$ cat config.mk
export PLATFORM = ihp-sg13g2
export DESIGN_NAME = hamming_enco_stream_flat
export DESIGN_NICKNAME = d
export VERILOG_FILES = /design/src/rtl/hamming_enco_stream_if.sv /design/src/rtl/hamming_enco_stream.sv /design/src/flat_wrapper.sv
export SDC_FILE = /design/constraint.sdc
export NUM_CORES = 1
export LEC_CHECK = 0
export BUFFER_PORTS_ARGS = -buffer_cell sg13g2_buf_2
export CAP_MARGIN = 20
export CORE_ASPECT_RATIO = 0.5
export CORE_MARGIN = 30
export CORE_UTILIZATION = 50
export DETAILED_ROUTE_END_ITERATION = 6
export PLACE_DENSITY = 0.74
export SYNTH_ARGS = -nofsm -noshare
export SYNTH_HDL_FRONTEND = slang
export SYNTH_SLANG_ARGS = --single-unit
$ cat constraint.sdc
create_clock -name clk -period 3.48 [get_ports clk]
set_clock_uncertainty 0.05 [all_clocks]
set_input_delay 0.696 -clock clk [delete_from_list [all_inputs] [get_ports clk]]
set_output_delay 0.696 -clock clk [all_outputs]
set_load 0.02 [all_outputs]
$ cat src/rtl/hamming_enco_stream_if.sv
// Block-in / codeword-out bus of the Hamming(21,16) stream encoder.
// Both channels transfer on a clock edge where valid and ready are both high; valid never depends on ready.
interface hamming_enco_stream_if #(
    parameter int NUM_WORDS = 4
);
    logic                   in_valid;
    logic                   in_ready;
    logic [1:16*NUM_WORDS]  in_data;
    logic [1:5]             inj_pos;
    logic                   out_valid;
    logic                   out_ready;
    logic [1:21]            out_code;
    logic                   out_last;
    logic                   state_dbg;

    modport master (
        output in_valid, in_data, inj_pos, out_ready,
        input  in_ready, out_valid, out_code, out_last, state_dbg
    );

    modport slave (
        input  in_valid, in_data, inj_pos, out_ready,
        output in_ready, out_valid, out_code, out_last, state_dbg
    );
endinterface

$ cat src/rtl/hamming_enco_stream.sv
// Splits a latched block into 16-bit words and emits one registered even-parity
// Hamming(21,16) codeword per word, with an optional per-block single-bit flip.
module hamming_enco_stream #(
    parameter int NUM_WORDS = 4
) (
    input logic                   clk,
    input logic                   rst,
    hamming_enco_stream_if.slave  bus
);
    localparam int CW = (NUM_WORDS > 1) ? $clog2(NUM_WORDS) : 1;
    localparam int BW = 16 * NUM_WORDS;
    localparam logic [CW-1:0] LAST_IDX = CW'(NUM_WORDS - 1);

    typedef enum logic {IDLE = 1'b0, SEND = 1'b1} state_t;

    state_t          state_q, state_d;
    logic [CW-1:0]   cnt_q, cnt_d;
    logic [1:BW]     blk_q, blk_d;
    logic [1:5]      inj_q, inj_d;
    logic [1:21]     code_q, code_d;

    // Index of every vector is the Hamming position, so parity lists read straight off the position bits.
    function automatic logic [1:21] encode(input logic [1:16] d, input logic [1:5] inj);
        logic [1:21] c;
        c        = '0;
        c[3]     = d[1];
        c[5:7]   = d[2:4];
        c[9:15]  = d[5:11];
        c[17:21] = d[12:16];
        c[1]  = c[3] ^ c[5] ^ c[7] ^ c[9] ^ c[11] ^ c[13] ^ c[15] ^ c[17] ^ c[19] ^ c[21];
        c[2]  = c[3] ^ c[6] ^ c[7] ^ c[10] ^ c[11] ^ c[14] ^ c[15] ^ c[18] ^ c[19];
        c[4]  = c[5] ^ c[6] ^ c[7] ^ c[12] ^ c[13] ^ c[14] ^ c[15] ^ c[20] ^ c[21];
        c[8]  = ^c[9:15];
        c[16] = ^c[17:21];
        for (int p = 1; p <= 21; p++) begin
            if (int'(inj) == p) c[p] = ~c[p];
        end
        return c;
    endfunction

    function automatic logic [1:16] select_word(input logic [1:BW] blk, input logic [CW-1:0] idx);
        logic [1:16] w;
        w = '0;
        for (int i = 0; i < NUM_WORDS; i++) begin
            if (idx == CW'(i)) w = blk[1+16*i +: 16];
        end
        return w;
    endfunction

    always_ff @(posedge clk) begin
        if (rst) begin
            state_q <= IDLE;
            cnt_q   <= '0;
            blk_q   <= '0;
            inj_q   <= '0;
            code_q  <= '0;
        end else begin
            state_q <= state_d;
            cnt_q   <= cnt_d;
            blk_q   <= blk_d;
            inj_q   <= inj_d;
            code_q  <= code_d;
        end
    end

    always_comb begin
        state_d = state_q;
        cnt_d   = cnt_q;
        blk_d   = blk_q;
        inj_d   = inj_q;
        code_d  = code_q;
        case (state_q)
            IDLE: begin
                if (bus.in_valid) begin
                    blk_d   = bus.in_data;
                    inj_d   = bus.inj_pos;
                    cnt_d   = '0;
                    code_d  = encode(bus.in_data[1:16], bus.inj_pos);
                    state_d = SEND;
                end
            end
            SEND: begin
                // Without a handshake nothing moves, which keeps the codeword stable under backpressure.
                if (bus.out_ready) begin
                    if (cnt_q == LAST_IDX) begin
                        state_d = IDLE;
                    end else begin
                        cnt_d  = cnt_q + 1'b1;
                        code_d = encode(select_word(blk_q, cnt_q + 1'b1), inj_q);
                    end
                end
            end
            default: state_d = IDLE;
        endcase
    end

    always_comb begin
        bus.in_ready  = (state_q == IDLE);
        bus.out_valid = (state_q == SEND);
        bus.out_last  = (state_q == SEND) && (cnt_q == LAST_IDX);
        bus.out_code  = code_q;
        bus.state_dbg = state_q;
    end
endmodule

$ cat src/flat_wrapper.sv
// flat-port wrapper written by rule: the top's interface ports become plain ports
module hamming_enco_stream_flat 
#(
    parameter int NUM_WORDS = 4
)
  (clk, rst, bus_in_valid, bus_in_data, bus_inj_pos, bus_out_ready, bus_in_ready, bus_out_valid, bus_out_code, bus_out_last, bus_state_dbg);
  hamming_enco_stream_if #(.NUM_WORDS(NUM_WORDS)) bus_i ();
  input logic clk;
  input logic rst;
  input wire logic [$bits(bus_i.in_valid)-1:0] bus_in_valid;
  input wire logic [$bits(bus_i.in_data)-1:0] bus_in_data;
  input wire logic [$bits(bus_i.inj_pos)-1:0] bus_inj_pos;
  input wire logic [$bits(bus_i.out_ready)-1:0] bus_out_ready;
  output wire logic [$bits(bus_i.in_ready)-1:0] bus_in_ready;
  output wire logic [$bits(bus_i.out_valid)-1:0] bus_out_valid;
  output wire logic [$bits(bus_i.out_code)-1:0] bus_out_code;
  output wire logic [$bits(bus_i.out_last)-1:0] bus_out_last;
  output wire logic [$bits(bus_i.state_dbg)-1:0] bus_state_dbg;
  assign bus_i.in_valid = bus_in_valid;
  assign bus_i.in_data = bus_in_data;
  assign bus_i.inj_pos = bus_inj_pos;
  assign bus_i.out_ready = bus_out_ready;
  assign bus_in_ready = bus_i.in_ready;
  assign bus_out_valid = bus_i.out_valid;
  assign bus_out_code = bus_i.out_code;
  assign bus_out_last = bus_i.out_last;
  assign bus_state_dbg = bus_i.state_dbg;
  hamming_enco_stream #(.NUM_WORDS(NUM_WORDS)) u_core (.clk(clk), .rst(rst), .bus(bus_i));
endmodule
$ cat ihp-sg13g2_excerpts/config.mk
# Excerpt of ihp-sg13g2/config.mk
# The design's config.mk overrides what is set with ?=.
export DONT_USE_CELLS += \
sg13g2_lgcp_1 \
sg13g2_sighold \
sg13g2_slgcp_1 \
sg13g2_dfrbp_2
export CORE_MARGIN ?= 17.5
export PLACE_DENSITY ?= 0.65
export MIN_ROUTING_LAYER    ?= Metal2
export MAX_ROUTING_LAYER    ?= Metal5
$ cat ihp-sg13g2_excerpts/tech.lef
# Excerpt of ihp-sg13g2/lef/sg13g2_tech.lef
LAYER Metal1
  TYPE ROUTING ;
  DIRECTION HORIZONTAL ;
  PITCH 0.42 ;
  WIDTH 0.16 ;
END Metal1
LAYER Metal2
  TYPE ROUTING ;
  DIRECTION VERTICAL ;
  PITCH 0.48 ;
  WIDTH 0.20 ;
END Metal2
LAYER Metal3
  TYPE ROUTING ;
  DIRECTION HORIZONTAL ;
  PITCH 0.42 ;
  WIDTH 0.20 ;
END Metal3
LAYER Metal4
  TYPE ROUTING ;
  DIRECTION VERTICAL ;
  PITCH 0.48 ;
  WIDTH 0.20 ;
END Metal4
LAYER Metal5
  TYPE ROUTING ;
  DIRECTION HORIZONTAL ;
  PITCH 0.42 ;
  WIDTH 0.20 ;
END Metal5
# Excerpt of ihp-sg13g2/lef/sg13g2_stdcell.lef
SITE CoreSite
  CLASS CORE ;
  SIZE 0.48 BY 3.78 ;
END CoreSite
$ cat ihp-sg13g2_excerpts/setRC.tcl
# Excerpt of ihp-sg13g2/setRC.tcl
# kohm/um and pF/um, for estimates until the routed wires are extracted.
set_layer_rc -layer Metal2 -resistance 2.53519E-03 -capacitance 1.69121E-04
set_layer_rc -layer Metal3 -resistance 1.54329E-03 -capacitance 1.82832E-04
set_layer_rc -layer Metal4 -resistance 6.31424E-04 -capacitance 1.66454E-04
set_layer_rc -layer Metal5 -resistance 6.84051E-04 -capacitance 8.57431E-05
set_wire_rc -signal -resistance 2.07259E-03 -capacitance 1.73072E-04
set_wire_rc -clock -resistance 2.48603E-03 -capacitance 1.44812E-04
$ cat ihp-sg13g2_excerpts/cells.lib
/* Excerpt of the cell library that the flow read, with its values unchanged. Cells: for some kinds
   of gate, the type with the most total area after synthesis (run 1). Some cells of the worst setup
   path after layout (run 1) are included. Some of that path's arcs have their delay table, in full.
   Where several tables fit an arc's edges, the slowest sets its delay; tables that set no delay on
   this path are left out. Further tables are examples, with their first few index points only.
   Everything else is left out. */
/* ihp-sg13g2/lib/sg13g2_stdcell_typ_1p20V_25C.lib */
library (sg13g2_stdcell_typ_1p20V_25C) {
  delay_model : table_lookup;
  capacitive_load_unit (1,pf);
  leakage_power_unit : "1pW";
  time_unit : "1ns";
  voltage_unit : "1V";
  nom_temperature : 25;
  nom_voltage : 1.2;
  operating_conditions (sg13g2_stdcell_typ_1p20V_25C) {
    process : 1;
    temperature : 25;
    voltage : 1.2;
  }
  lu_table_template (TIMING_DELAY_7x7ds1) {
    variable_1 : input_net_transition;
    variable_2 : total_output_net_capacitance;
  }
  power_lut_template (passive_POWER_7x1ds1) {
    variable_1 : input_transition_time;
  }
  cell (sg13g2_a21oi_1) {
    area : 9.072;
    cell_leakage_power : 114.477;
    pin (Y) {
      direction : "output";
      function : "!((A1*A2)+B1)";
    }
    pin (A1) {
      direction : "input";
      capacitance : 0.00301392;
      rise_capacitance : 0.00298592;
      fall_capacitance : 0.00304192;
    }
    pin (A2) {
      direction : "input";
      capacitance : 0.00304949;
      rise_capacitance : 0.00309582;
      fall_capacitance : 0.00300316;
    }
    pin (B1) {
      direction : "input";
      capacitance : 0.00287829;
      rise_capacitance : 0.0029488;
      fall_capacitance : 0.00280779;
    }
  }
  cell (sg13g2_a221oi_1) {
    area : 14.5152;
    pin (Y) {
      direction : "output";
      function : "!((A1*A2)+(B1*B2)+C1)";
      timing () {
        related_pin : "B1";
        timing_sense : negative_unate;
        timing_type : combinational;
        when : "(A1 * !A2 * B2 * !C1)";
        cell_rise (TIMING_DELAY_7x7ds1) {
          index_1 ("0.0186, 0.0966, 0.174, 0.3294, 0.6408, 1.263, 2.5074");
          index_2 ("0.001, 0.0234, 0.039, 0.0648, 0.108, 0.18, 0.3");
          values ( \
            "0.0954356, 0.296232, 0.433787, 0.660945, 1.04095, 1.67418, 2.72955", \
            "0.122105, 0.32595, 0.464102, 0.691878, 1.0722, 1.70558, 2.76193", \
            "0.141586, 0.351917, 0.490416, 0.718543, 1.0994, 1.73289, 2.78956", \
            "0.169938, 0.40228, 0.54362, 0.772564, 1.15366, 1.78748, 2.84372", \
            "0.207464, 0.48954, 0.64349, 0.881386, 1.26593, 1.90095, 2.95675", \
            "0.254606, 0.618826, 0.801697, 1.06937, 1.4767, 2.12261, 3.17955", \
            "0.323366, 0.80188, 1.03714, 1.36095, 1.83484, 2.5348, 3.6255" \
          );
        }
      }
    }
    pin (A1) {
      direction : "input";
      capacitance : 0.00296655;
      rise_capacitance : 0.00294125;
      fall_capacitance : 0.00299185;
    }
    pin (A2) {
      direction : "input";
      capacitance : 0.00300247;
      rise_capacitance : 0.00305076;
      fall_capacitance : 0.00295419;
    }
    pin (B1) {
      direction : "input";
      capacitance : 0.00292453;
      rise_capacitance : 0.00291621;
      fall_capacitance : 0.00293285;
    }
    pin (B2) {
      direction : "input";
      capacitance : 0.00302059;
      rise_capacitance : 0.00308525;
      fall_capacitance : 0.00295594;
    }
    pin (C1) {
      direction : "input";
      capacitance : 0.0028559;
      rise_capacitance : 0.00293337;
      fall_capacitance : 0.00277843;
    }
  }
  cell (sg13g2_dfrbpq_1) {
    area : 48.9888;
    cell_leakage_power : 510.516;
    pin (Q) {
      direction : "output";
      function : "IQ";
    }
    pin (CLK) {
      direction : "input";
      capacitance : 0.00276968;
      rise_capacitance : 0.00296935;
      fall_capacitance : 0.00253673;
      internal_power () {
        rise_power (passive_POWER_7x1ds1) {
          index_1 ("0.0186, 0.0966");
          values ( \
            "0.0110468, 0.0106605" \
          );
        }
      }
    }
    pin (D) {
      direction : "input";
      capacitance : 0.00141962;
      rise_capacitance : 0.00140953;
      fall_capacitance : 0.00142972;
    }
    pin (RESET_B) {
      direction : "input";
      capacitance : 0.00508666;
      rise_capacitance : 0.00509659;
      fall_capacitance : 0.00507838;
    }
    ff (IQ,IQN) {
      clear : "RESET_B'";
      clocked_on : "CLK";
      next_state : "D";
    }
  }
  cell (sg13g2_mux4_1) {
    area : 38.1024;
    cell_leakage_power : 464.975;
    pin (X) {
      direction : "output";
      function : "(A0*(!S0*!S1))+(A1*(S0*!S1))+(A2*(!S0*S1))+(A3*(S0*S1))";
      timing () {
        related_pin : "S0";
        timing_sense : negative_unate;
        timing_type : combinational;
        when : "(A2 * !A3 * S1)";
        cell_fall (TIMING_DELAY_7x7ds1) {
          index_1 ("0.0186, 0.0966, 0.174, 0.3294, 0.6408, 1.263, 2.5074");
          index_2 ("0.001, 0.0234, 0.039, 0.0648, 0.108, 0.18, 0.3");
          values ( \
            "0.194835, 0.275779, 0.316005, 0.376246, 0.473544, 0.633285, 0.898353", \
            "0.234428, 0.315231, 0.355565, 0.416041, 0.513167, 0.672991, 0.938279", \
            "0.259685, 0.3404, 0.380296, 0.440952, 0.538142, 0.697789, 0.963171", \
            "0.296848, 0.377372, 0.417106, 0.477745, 0.574825, 0.734406, 0.999884", \
            "0.352369, 0.433161, 0.472763, 0.533236, 0.630368, 0.789764, 1.05485", \
            "0.432988, 0.514317, 0.554269, 0.61458, 0.711835, 0.871289, 1.13639", \
            "0.545097, 0.628162, 0.66899, 0.729649, 0.827378, 0.987331, 1.25271" \
          );
        }
      }
    }
    pin (A0) {
      direction : "input";
      capacitance : 0.0027824;
      rise_capacitance : 0.00282588;
      fall_capacitance : 0.00273892;
    }
    pin (A1) {
      direction : "input";
      capacitance : 0.00275974;
      rise_capacitance : 0.00280055;
      fall_capacitance : 0.00271894;
    }
    pin (A2) {
      direction : "input";
      capacitance : 0.00278105;
      rise_capacitance : 0.0028228;
      fall_capacitance : 0.0027393;
    }
    pin (A3) {
      direction : "input";
      capacitance : 0.00284281;
      rise_capacitance : 0.00288339;
      fall_capacitance : 0.00280222;
    }
    pin (S0) {
      direction : "input";
      capacitance : 0.00824878;
      rise_capacitance : 0.00983066;
      fall_capacitance : 0.0066669;
    }
    pin (S1) {
      direction : "input";
      capacitance : 0.00501805;
      rise_capacitance : 0.0050733;
      fall_capacitance : 0.0049628;
    }
  }
  cell (sg13g2_nand2_1) {
    area : 7.2576;
    cell_leakage_power : 81.2456;
    pin (Y) {
      direction : "output";
      function : "!(A*B)";
    }
    pin (A) {
      direction : "input";
      capacitance : 0.00288593;
      rise_capacitance : 0.00292764;
      fall_capacitance : 0.00284422;
    }
    pin (B) {
      direction : "input";
      capacitance : 0.00297812;
      rise_capacitance : 0.00309603;
      fall_capacitance : 0.0028602;
    }
  }
  cell (sg13g2_xnor2_1) {
    area : 14.5152;
    cell_leakage_power : 194.767;
    pin (Y) {
      direction : "output";
      function : "!(A^B)";
    }
    pin (A) {
      direction : "input";
      capacitance : 0.00562179;
      rise_capacitance : 0.00565498;
      fall_capacitance : 0.0055886;
    }
    pin (B) {
      direction : "input";
      capacitance : 0.00508831;
      rise_capacitance : 0.00510961;
      fall_capacitance : 0.00506701;
    }
  }
  cell (sg13g2_xor2_1) {
    area : 14.5152;
    pin (X) {
      direction : "output";
      function : "(A^B)";
      timing () {
        related_pin : "B";
        timing_sense : non_unate;
        timing_type : combinational;
        cell_rise (TIMING_DELAY_7x7ds1) {
          index_1 ("0.0186, 0.0966, 0.174, 0.3294, 0.6408, 1.263, 2.5074");
          index_2 ("0.001, 0.0234, 0.039, 0.0648, 0.108, 0.18, 0.3");
          values ( \
            "0.0503842, 0.183117, 0.273298, 0.42212, 0.670837, 1.08611, 1.77777", \
            "0.0767082, 0.215298, 0.305925, 0.455268, 0.704626, 1.11947, 1.81107", \
            "0.0917659, 0.242442, 0.334193, 0.483548, 0.733268, 1.14924, 1.83965", \
            "0.110112, 0.290423, 0.388171, 0.540913, 0.791505, 1.20698, 1.89884", \
            "0.129515, 0.36617, 0.480128, 0.647618, 0.907891, 1.32669, 2.01918", \
            "0.146347, 0.473285, 0.617567, 0.817638, 1.10967, 1.55317, 2.25524", \
            "0.167825, 0.612529, 0.808798, 1.06911, 1.42587, 1.9389, 2.69711" \
          );
        }
      }
    }
    pin (A) {
      direction : "input";
      capacitance : 0.00574527;
      rise_capacitance : 0.00581365;
      fall_capacitance : 0.00567688;
    }
    pin (B) {
      direction : "input";
      capacitance : 0.00513561;
      rise_capacitance : 0.00521677;
      fall_capacitance : 0.00505445;
    }
  }
}
### Use of the excerpt's cells after synthesis (run 1)

Cells by type:

| cell type | count | total area (um2) |
|---|---|---|
| dfrbpq_1 | 93 | 4556.0 |
| nand2_1 | 188 | 1364.4 |
| xnor2_1 | 76 | 1103.2 |
| a21oi_1 | 99 | 898.1 |
| mux4_1 | 16 | 609.6 |
| xor2_1 | 19 | 275.8 |
| a221oi_1 | 2 | 29.0 |
| other types (21) | 158 | 1444.2 |
| all cells | 651 | 10280.4 |

### Slew, load and delay along the final worst setup path (run 1)

With extracted wires. A load is pins plus wire; the timer also models wire resistance, so a delay can differ from the table's value at that load.

| launch | value |
|---|---|
| path kind | reg2reg |
| clock arrival at the launching flip-flop | 0.2909 ns |

Arc by arc:

| cell type | timing arc | edge in and out | input wire delay (ns) | input transition (ns) | fanout | load capacitance (pF) | arc delay (ns) |
|---|---|---|---|---|---|---|---|
| dfrbpq_1 | CLK->Q | rise->rise | 0.0000 | 0.0272 | 7 | 0.0366 | 0.2620 |
| buf_1 | A->X | rise->rise | 0.0006 | 0.1534 | 8 | 0.0922 | 0.3556 |
| mux4_1 | S0->X | rise->fall | 0.0009 | 0.3777 | 3 | 0.0379 | 0.4225 |
| xor2_1 | B->X | fall->rise | 0.0006 | 0.1453 | 2 | 0.0164 | 0.1864 |
| xnor2_1 | A->Y | rise->rise | 0.0002 | 0.1615 | 1 | 0.0068 | 0.1396 |
| xnor2_1 | A->Y | rise->rise | 0.0001 | 0.0951 | 1 | 0.0071 | 0.1220 |
| xnor2_1 | A->Y | rise->fall | 0.0001 | 0.0961 | 1 | 0.0054 | 0.0971 |
| a221oi_1 | B1->Y | fall->rise | 0.0001 | 0.0562 | 1 | 0.0043 | 0.1384 |

| end of the path | value |
|---|---|
| arrival | 2.0171 ns |
| required time | 3.5755 ns |
| slack | 1.5584 ns |

==> results_dict.tcl, run 1 <==
set metrics [dict create \
    postLayoutCoreUtil_pct 63.2 \
    period_minus_slack_ns 1.92 \
    max_freq_mhz 520 \
    top_layer "Metal4" \
    drt_wl_total_microns 23900 \
    route.detailed.drc 0 \
    irDropWorstVdd_mv 8.98 \
    fin_nets 940 \
    cts-htree-levels 4 \
    port_buffers 97 \
    ys_ff_latch 93 \
    nWellTaps 0 \
    grt_max_degree 17 \
    netlist_area_sq_mm 0.0103 \
    dr.pass1.iters 4 \
    regToRegStartpoint "u_core.cnt_q[0]$_SDFFE_PP0P_" \
    setup_viol 0 \
    grt_overflow 0 \
    synth_area_leader_cell "dfrbpq_1" \
    wl_metal2_microns 12600 \
    power.leakage_nw 516 \
    grt_pass1_wl_microns 35900 \
    die_w_microns 263 \
    dr_wl_metal3_microns 10300 \
    wire_per_inst_microns 27.5 \
    hold_path.class "register to register" \
    required_ns 3.58 \
    powerDensity_mw_per_mm2 237 \
    clock-sinks 93 \
    total_power_mw 2.98 \
    slew_headroom_pct 84.1 \
    ctsResizeCount 0 \
    root_buffer "buf_8" \
    cp.arrival_ns 2.02 \
    outcome "finished with violations" \
    track_usage_pct 7.48 \
    hp-start "u_core.bus.out_code[11]$_SDFFE_PP0P_" \
    io_pins 98 \
    viasPerCell 5.57 \
    rr_endpoint "u_core.bus.out_code[4]$_SDFFE_PP0P_" \
    fp-row-count 26 \
    nFillCells 1069 \
    initial_utilization_pct 51.8 \
    metal4_length_microns 1010 \
    violations "fanout limit" \
    drv_fanout 1 \
    ys_seq_area_share_pct 44.3 \
    ys.flop_type "dfrbpq_1" \
    period_share_pct 55.2 \
    clk_pin_slew_ns 0.03 \
    reg2reg_depth 7 \
    n_antenna_cell 0 \
    whs_path_depth 2 \
    grt_setup_unrepaired "false" \
    netlist.area_leader.share_pct 44.3 \
    final_layout_size_suffix_gt1_share_pct 13.2 \
    tritoncts "built" \
    critPathMaxFanout 8 \
    postSynthCellCount 651 \
    vias 4835 \
    design.core.area_sq_mm 0.0199 \
    cts_hold_buffers 0 \
    ys_warn_count 1 \
    clock_latency_ns 0.30 \
    netlist-cell-type-count 28 \
    avgSynthCellArea_sq_um 15.8 \
    tns_ns 0 \
    numCtsBuffers 17 \
    worst_slack_ns 1.56 \
    final_hold_viol_count 0 \
    startpoint_type "register" \
    syn2layout_area_growth_pct 22.0 \
    gp_congestion 0.504 \
    postRouteAntennaNets 0 \
    whs_endpoint "u_core.bus.out_code[11]$_SDFFE_PP0P_" \
    reg2reg_slack_ns 1.56 \
    crit_path_end_kind "register" \
    yosys-top-cells-area "dfrbpq_1, nand2_1, xnor2_1" \
    antenna_found_initial 0 \
    worst_pin_slew_ns 0.398 \
    finalMaxSlewViolations 0 \
    drtIter0Drc 292 \
    postCtsSetupRepairBufs 0 \
    critPathKind "register to register" \
    first_global_vias 5089 \
    dieArea_sq_mm 0.0424 \
    drv_cap 0 \
    dp_hpwl_microns 19700 \
    cts.path.max_buffers 2 \
    die_h_microns 161 \
    pre_cts_ws_ns 1.36 \
    whs_ns 0.245 \
]
## worst max-delay path by stage
stage                            startpoint                                   to  slack (ns)  cells past startpoint
5_1_grt        u_core.cnt_q[0]$_SDFFE_PP0P_  u_core.bus.out_code[2]$_SDFFE_PP0P_        1.44                      7
2_1_floorplan                bus_inj_pos[3]  u_core.bus.out_code[1]$_SDFFE_PP0P_        1.85                      8
4_1_cts        u_core.cnt_q[0]$_SDFFE_PP0P_  u_core.bus.out_code[4]$_SDFFE_PP0P_        1.56                      7
3_5_place_dp                   bus_in_valid        u_core.blk_q[30]$_SDFFE_PP0P_        1.36                      9
6_report       u_core.cnt_q[0]$_SDFFE_PP0P_  u_core.bus.out_code[4]$_SDFFE_PP0P_        1.56                      7
3_3_place_gp                   bus_in_valid        u_core.blk_q[30]$_SDFFE_PP0P_        1.41                      9
## sequential cells by signal, summed over array words and instances, names as in the netlist
register,flops
u_core.cnt_q,2
u_core.bus.out_code,21
u_core.inj_q,5
u_core.blk_q,64
u_core.bus.out_valid,1
## final cells by class
class                      count  area, sq um  area share (%)
inverter                       7         38.1           0.304
multi-input combinational    499         5200            41.5
tie                           93          675            5.38
timing repair buffer         156         1310            10.4
clock buffer                  17          749            5.97
sequential                    93         4560            36.3
clock inverter                 3         16.3           0.130
## kinds of logic (layout without fill, tap and decap cells)
kind of cell	count (synthesis)	in the layout	share of synthesized area (%)
xor gates and xnor gates	95	95	13.4
and+or+nand+nor	274	274	20.7
muxes	20	20	6.64
other	1	93	0.0706
buffers and inverters	58	183	5.03
DFF	93	93	44.3
AOI/OAI and AO/OA	110	110	9.87
## where the power goes
part	total [mW]	switching, mW	internal, mW
clock	1.01	0.325	0.690
sequential	1.57	0.0284	1.54
combinational	0.396	0.230	0.166
## routing by layer
layer / vias up / global-route usage [%]
Metal1: 2570 / -
Metal2: 2145 / 18.8
Metal3: 120 / 11.8
Metal4: 0 / 0.112
Metal5: - / 0
## critical path, cell delays in order, from the launching register on
cell	delay, ns
dfrbpq_1	0.26
buf_1	0.36
mux4_1	0.42
xor2_1	0.19
xnor2_1	0.14
xnor2_1	0.12
xnor2_1	0.10
a221oi_1	0.14
## per-stage QoR
| stage | area (sq um) | std cells |
|---|---|---|
| floorplan | 10900 | 743 |
| finish | 12500 | 868 |
| detailed placement | 11800 | 848 |
| CTS | 12500 | 868 |
| global route | 12500 | 868 |
| global placement | 11800 | 848 |
## Yosys cell counts, types with 4 or more instances
master / number
nand2b_1: 7
dfrbpq_1: 93
buf_2: 9
xor2_1: 19
mux4_1: 16
nand2_1: 188
nor4_1: 7
xnor2_1: 76
nor2_1: 32
inv_1: 7
nand3b_1: 4
a21oi_1: 99
buf_1: 39
mux2_1: 4
o21ai_1: 7
nor2b_1: 7
nand3_1: 12
nor3_1: 9
## cell usage in the layout (no fill, tap or decap)
master / Yosys / layout
nand2_1: 188 / 188
buf_2: 9 / 97
mux4_1: 16 / 16
o21ai_1: 7 / 7
a21oi_1: 99 / 99
a221oi_1: 2 / 2
dfrbpq_1: 93 / 93
buf_8: 1 / 1
nand3_1: 12 / 12
nor2b_1: 7 / 7
inv_1: 7 / 10
nor3_1: 9 / 9
buf_16: 2 / 16
buf_1: 39 / 59
nor4_1: 7 / 7
tiehi: 1 / 93
nand4_1: 3 / 3
a22oi_1: 1 / 1
nand3b_1: 4 / 4
xnor2_1: 76 / 76
nand2b_2: 1 / 1
mux2_1: 4 / 4
a21o_1: 1 / 1
nor2_1: 32 / 32
nand2b_1: 7 / 7
or2_1: 1 / 1
xor2_1: 19 / 19
and2_1: 3 / 3
Note: power is estimated with default switching activity, not from simulation.
==> run 2: changes to the inputs <==
==> constraint.sdc (replaced) <==
create_clock -name clk -period 1.8 [get_ports clk]
set_clock_uncertainty 0.05 [all_clocks]
set_input_delay 0.36 -clock clk [delete_from_list [all_inputs] [get_ports clk]]
set_output_delay 0.36 -clock clk [all_outputs]
set_load 0.02 [all_outputs]
==> run 2 against run 1 <==
The run still ends with fanout limit unresolved; non-clock buffer count rose by 12; routed wire length rose by 2.3%; critical path depth rose by 1; highest routed layer is now Metal5.
==> results_dict.tcl, run 2 (synthesized netlist as in run 1, its figures left out) <==
set metrics [dict create \
    outcome "finished with violations" \
    violations "fanout limit" \
    metal4_length_microns 783 \
    drt_wl_total_microns 24400 \
    wire_per_inst_microns 27.8 \
    period_share_pct 88.5 \
    critPathMaxFanout 8 \
    rr_endpoint "u_core.bus.out_code[1]$_SDFFE_PP0P_" \
    cts_hold_buffers 0 \
    largest_register_ffs 64 \
    max_freq_mhz 627 \
    clock-sinks 93 \
    die_w_microns 263 \
    power.leakage_nw 511 \
    cp_common_cell "xnor2_1" \
    viasPerCell 5.61 \
    fp-row-count 26 \
    numCtsBuffers 17 \
    final_common_cell "nand2_1" \
    final_cell_mix "nand2_1, buf_2, a21oi_1" \
    cts-htree-levels 4 \
    reg2reg_depth 8 \
    grt_setup_unrepaired "false" \
    whs_endpoint "u_core.blk_q[61]$_SDFFE_PP0P_" \
    multi_input_area_sq_mm 0.00520 \
    first_global_vias 5169 \
    tns_ns 0 \
    clock_latency_ns 0.30 \
    seq_area_sq_mm 0.00456 \
    reg2reg_slack_ns 0.21 \
    required_ns 1.93 \
    io_pins 98 \
    grt_max_degree 17 \
    slew_headroom_pct 90.0 \
    clk_pin_slew_ns 0.03 \
    track_usage_pct 7.61 \
    syn2layout_area_growth_pct 23.1 \
    powerDensity_mw_per_mm2 458 \
    regToRegStartpoint "u_core.cnt_q[1]$_SDFFE_PP0P_" \
    whs_ns 0.178 \
    placed_area_sq_mm 0.0119 \
    critPathMaxStageDelay_ns 0.25 \
    gp_congestion 0.504 \
    die_h_microns 161 \
    crit_path_end_kind "register" \
    worst_pin_slew_ns 0.251 \
    crit_slowest_cell "mux4_1" \
    cp_cell_sequence "buf_2, buf_1, mux4_1, xnor2_1, xnor2_1, xnor2_1, nor4_1, nand2b_1" \
    route.detailed.drc 0 \
    root_buffer "buf_8" \
    dr_wl_metal3_microns 10900 \
    nWellTaps 0 \
    grt_overflow 0 \
    grt_pass1_wl_microns 36400 \
    top_register "u_core.blk_q" \
    setup_viol 0 \
    wl_metal2_microns 12800 \
    hold_path.class "input pin to register" \
    dieArea_sq_mm 0.0424 \
    ctsResizeCount 0 \
    drv_cap 0 \
    cts.path.max_buffers 2 \
    dp_hpwl_microns 20200 \
    final_layout_size_suffix_gt1_share_pct 13.9 \
    critPathKind "register to register" \
    tritoncts "built" \
    initial_utilization_pct 51.8 \
    postLayoutCoreUtil_pct 63.7 \
    drv_fanout 1 \
    design.core.area_sq_mm 0.0199 \
    period_minus_slack_ns 1.59 \
    postRouteAntennaNets 0 \
    finalMaxSlewViolations 0 \
    antenna_found_initial 0 \
    drtIter0Drc 279 \
    n_antenna_cell 0 \
    final_cell_area_sq_mm 0.0127 \
    final_hold_viol_count 0 \
    startpoint_type "register" \
    hp-start "bus_in_data[3]" \
    cp.arrival_ns 1.73 \
    whs_path_depth 3 \
    nFillCells 1052 \
    total_power_mw 5.80 \
    postCtsSetupRepairBufs 0 \
    dr.pass1.iters 4 \
    irDropWorstVdd_mv 14.4 \
    port_buffers 97 \
    fin_nets 952 \
    vias 4937 \
]
run 2: changes by cell type in the layout (fill, tap and decap cells not counted):
cell	change
buf_8	+1
buf_1	+5
buf_2	+6
run 2: worst max-delay path by stage:
stage | endpoint | start | cells past startpoint | slack [ns]
3_5_place_dp | u_core.bus.out_code[4]$_SDFFE_PP0P_ | u_core.cnt_q[0]$_SDFFE_PP0P_ | 7 | 0.25
2_1_floorplan | u_core.bus.out_code[2]$_SDFFE_PP0P_ | u_core.cnt_q[0]$_SDFFE_PP0P_ | 8 | 0.42
4_1_cts | u_core.bus.out_code[4]$_SDFFE_PP0P_ | u_core.cnt_q[0]$_SDFFE_PP0P_ | 7 | 0.23
3_3_place_gp | u_core.bus.out_code[1]$_SDFFE_PP0P_ | u_core.cnt_q[1]$_SDFFE_PP0P_ | 8 | 0.27
5_1_grt | u_core.bus.out_code[1]$_SDFFE_PP0P_ | u_core.cnt_q[1]$_SDFFE_PP0P_ | 8 | 0.10
6_report | u_core.bus.out_code[1]$_SDFFE_PP0P_ | u_core.cnt_q[1]$_SDFFE_PP0P_ | 8 | 0.21
run 2: area by class of cell:
class	count	area share, %
flip-flops and latches	93	36.0
tie cells	93	5.33
inverters	7	0.301
multi-input cells	499	41.1
repair buffers	168	11.2
clock buffers	17	5.92
clock inverters	3	0.129
run 2: critical path: cells and delay by family, from the launching register on:
family / cells / cell delay [ns]
and+or+nand+nor: 2 / 0.22
DFF: 1 / 0.21
muxes: 1 / 0.25
xor gates and xnor gates: 3 / 0.41
buffers and inverters: 2 / 0.34
run 2: report_power, final:
group          internal, mW  switching, mW  total [mW]
logic                 0.330          0.452       0.782
clock network          1.33          0.647        1.98
registers              2.97         0.0605        3.03
total                  4.64           1.16        5.80
run 2: per-layer routing:
layer / global-route usage [%] / vias to the layer above / part of all wire (%)
Metal2: 18.6 / 2213 / 52
Metal3: 12.4 / 126 / 44
Metal4: 0.0815 / 2 / 3.2
Metal5: 0 / - / 0.12
Metal1: - / 2596 / -
run 2: per-stage QoR:
stage	setup slack, ns	std cells
finish	0.206	880
global route	0.102	880
CTS	0.226	880
detailed placement	0.247	860
floorplan	0.418	743
global placement	0.271	860
==> run 3: changes to the inputs <==
==> constraint.sdc (replaced) <==
create_clock -name clk -period 1.99 [get_ports clk]
set_clock_uncertainty 0.05 [all_clocks]
set_input_delay 0.398 -clock clk [delete_from_list [all_inputs] [get_ports clk]]
set_output_delay 0.398 -clock clk [all_outputs]
set_load 0.02 [all_outputs]
==> run 3 against run 2 <==
The flow still finishes with violations (fanout limit); sequential share of layout area increased by 0.13 points; combinational power fell by 10%; die area stayed put; largest cell class unchanged; highest routed layer is now Metal4.
==> results_dict.tcl, run 3 (synthesized netlist as in run 1, its figures left out) <==
set metrics [dict create \
    outcome "finished with violations" \
    violations "fanout limit" \
    cp_cell_sequence "buf_2, mux4_1, xor2_1, xnor2_1, xnor2_1, xnor2_1, a221oi_1" \
    tns_ns 0 \
    die_h_microns 161 \
    drtIter0Drc 243 \
    irDropWorstVdd_mv 12.2 \
    critPathTopFamily "XOR/XNOR gates" \
    required_ns 2.10 \
    worst-path-buf-inv 1 \
    setup_viol 0 \
    clk_pin_slew_ns 0.03 \
    first_global_vias 5054 \
    powerDensity_mw_per_mm2 415 \
    reg2reg_depth 7 \
    switching_share_pct 19.9 \
    grt_overflow 0 \
    path_depth 7 \
    vias 4819 \
    design.core.area_sq_mm 0.0199 \
    io_pins 98 \
    wl_metal2_microns 12700 \
    pwr-share-seq_pct 52.5 \
    die_w_microns 263 \
    nWellTaps 0 \
    dr_wl_metal3_microns 10800 \
    cp_common_cell "xnor2_1" \
    whs_path_depth 2 \
    final_hold_viol_count 0 \
    critPathKind "register to register" \
    drv_cap 0 \
    tritoncts "built" \
    power_frac_clock_pct 34.1 \
    cts_hold_buffers 0 \
    slew_headroom_pct 85.3 \
    ctsResizeCount 0 \
    largest_register_ffs 64 \
    max_freq_mhz 590 \
    whs_ns 0.216 \
    antenna_found_initial 0 \
    grt_pass1_wl_microns 36000 \
    period_share_pct 85.2 \
    drv_fanout 1 \
    dieArea_sq_mm 0.0424 \
    initial_utilization_pct 51.8 \
    gp_congestion 0.508 \
    final_cell_mix "nand2_1, buf_2, a21oi_1" \
    fp-row-count 26 \
    cts.path.max_buffers 2 \
    port_buffers 97 \
    postRouteAntennaNets 0 \
    power.leakage_nw 517 \
    top_layer "Metal4" \
    fin_nets 946 \
    clock-sinks 93 \
    critPathMaxFanout 8 \
    intPower_mw 4.19 \
    clock_latency_ns 0.30 \
    n_antenna_cell 0 \
    final_common_cell "nand2_1" \
    top_register "u_core.blk_q" \
    route.detailed.drc 0 \
    root_buffer "buf_8" \
    startpoint_type "register" \
    finalMaxSlewViolations 0 \
    final_cells 874 \
    dp_hpwl_microns 19800 \
    hold_path.class "input pin to register" \
    track_usage_pct 7.51 \
    worst_pin_slew_ns 0.369 \
    cp.arrival_ns 1.80 \
    grt_max_degree 17 \
    drt_wl_total_microns 24100 \
    place_inst 854 \
    grt_setup_unrepaired "false" \
    viasPerCell 5.51 \
    wire_per_inst_microns 27.6 \
    crit_path_end_kind "register" \
    period_minus_slack_ns 1.70 \
    numCtsBuffers 17 \
    cts-htree-levels 4 \
    final_layout_size_suffix_gt1_share_pct 13.7 \
    postCtsSetupRepairBufs 0 \
    p_sw_mw 1.04 \
    critPathMaxStageDelay_ns 0.32 \
    metal4_length_microns 685 \
    crit_slowest_cell "dfrbpq_1" \
    syn2layout_area_growth_pct 22.7 \
    power_frac_comb_pct 13.4 \
    dr.pass1.iters 4 \
]
-- run 3: layout make-up --
type                    instances  area (sq um)
tie cells                      93           675
fillers                      1038          7250
repair buffers                162          1380
inverters                       7          38.1
multi-input cells             499          5200
flip-flops and latches         93          4560
clock buffers                  17           749
clock inverters                 3          16.3
-- run 3: path summary, 6_finish.rpt --
path	start	endpoint	slack, ns
max	u_core.cnt_q[0]$_SDFFE_PP0P_	u_core.bus.out_code[4]$_SDFFE_PP0P_	0.29
min reg2reg	u_core.bus.out_code[5]$_SDFFE_PP0P_	u_core.bus.out_code[5]$_SDFFE_PP0P_	0.24
min	rst	u_core.blk_q[15]$_SDFFE_PP0P_	0.22
max reg2reg	u_core.cnt_q[0]$_SDFFE_PP0P_	u_core.bus.out_code[4]$_SDFFE_PP0P_	0.29
-- run 3: layer usage --
layer,up-vias,track usage [%]
Metal5,-,0
Metal4,0,0
Metal3,91,12.3
Metal2,2150,18.4
Metal1,2578,-
-- run 3: power by group through the flow --
| stage | Clock (mW) | Sequential [mW] | Combinational, mW |
|---|---|---|---|
| final | 1.79 | 2.75 | 0.700 |
| after global routing | 1.87 | 2.75 | 0.763 |
| after CTS | 1.81 | 2.75 | 0.693 |
| after detailed placement | 0 | 2.77 | 0.688 |
| after global placement | 0 | 2.77 | 0.680 |
| after floorplan | 0 | 2.76 | 0.447 |
-- run 3: per-stage QoR --
step                      area (sq um)  setup WS, ns  utilization [%]  total power [mW]
after detailed placement         11800         0.336             59.6              3.46
after CTS                        12600         0.323             63.5              5.25
final                            12600         0.295             63.5              5.23
after global placement           11800         0.366             59.6              3.45
after floorplan                  10900         0.608                -              3.21
after global routing             12600         0.221             63.5              5.39
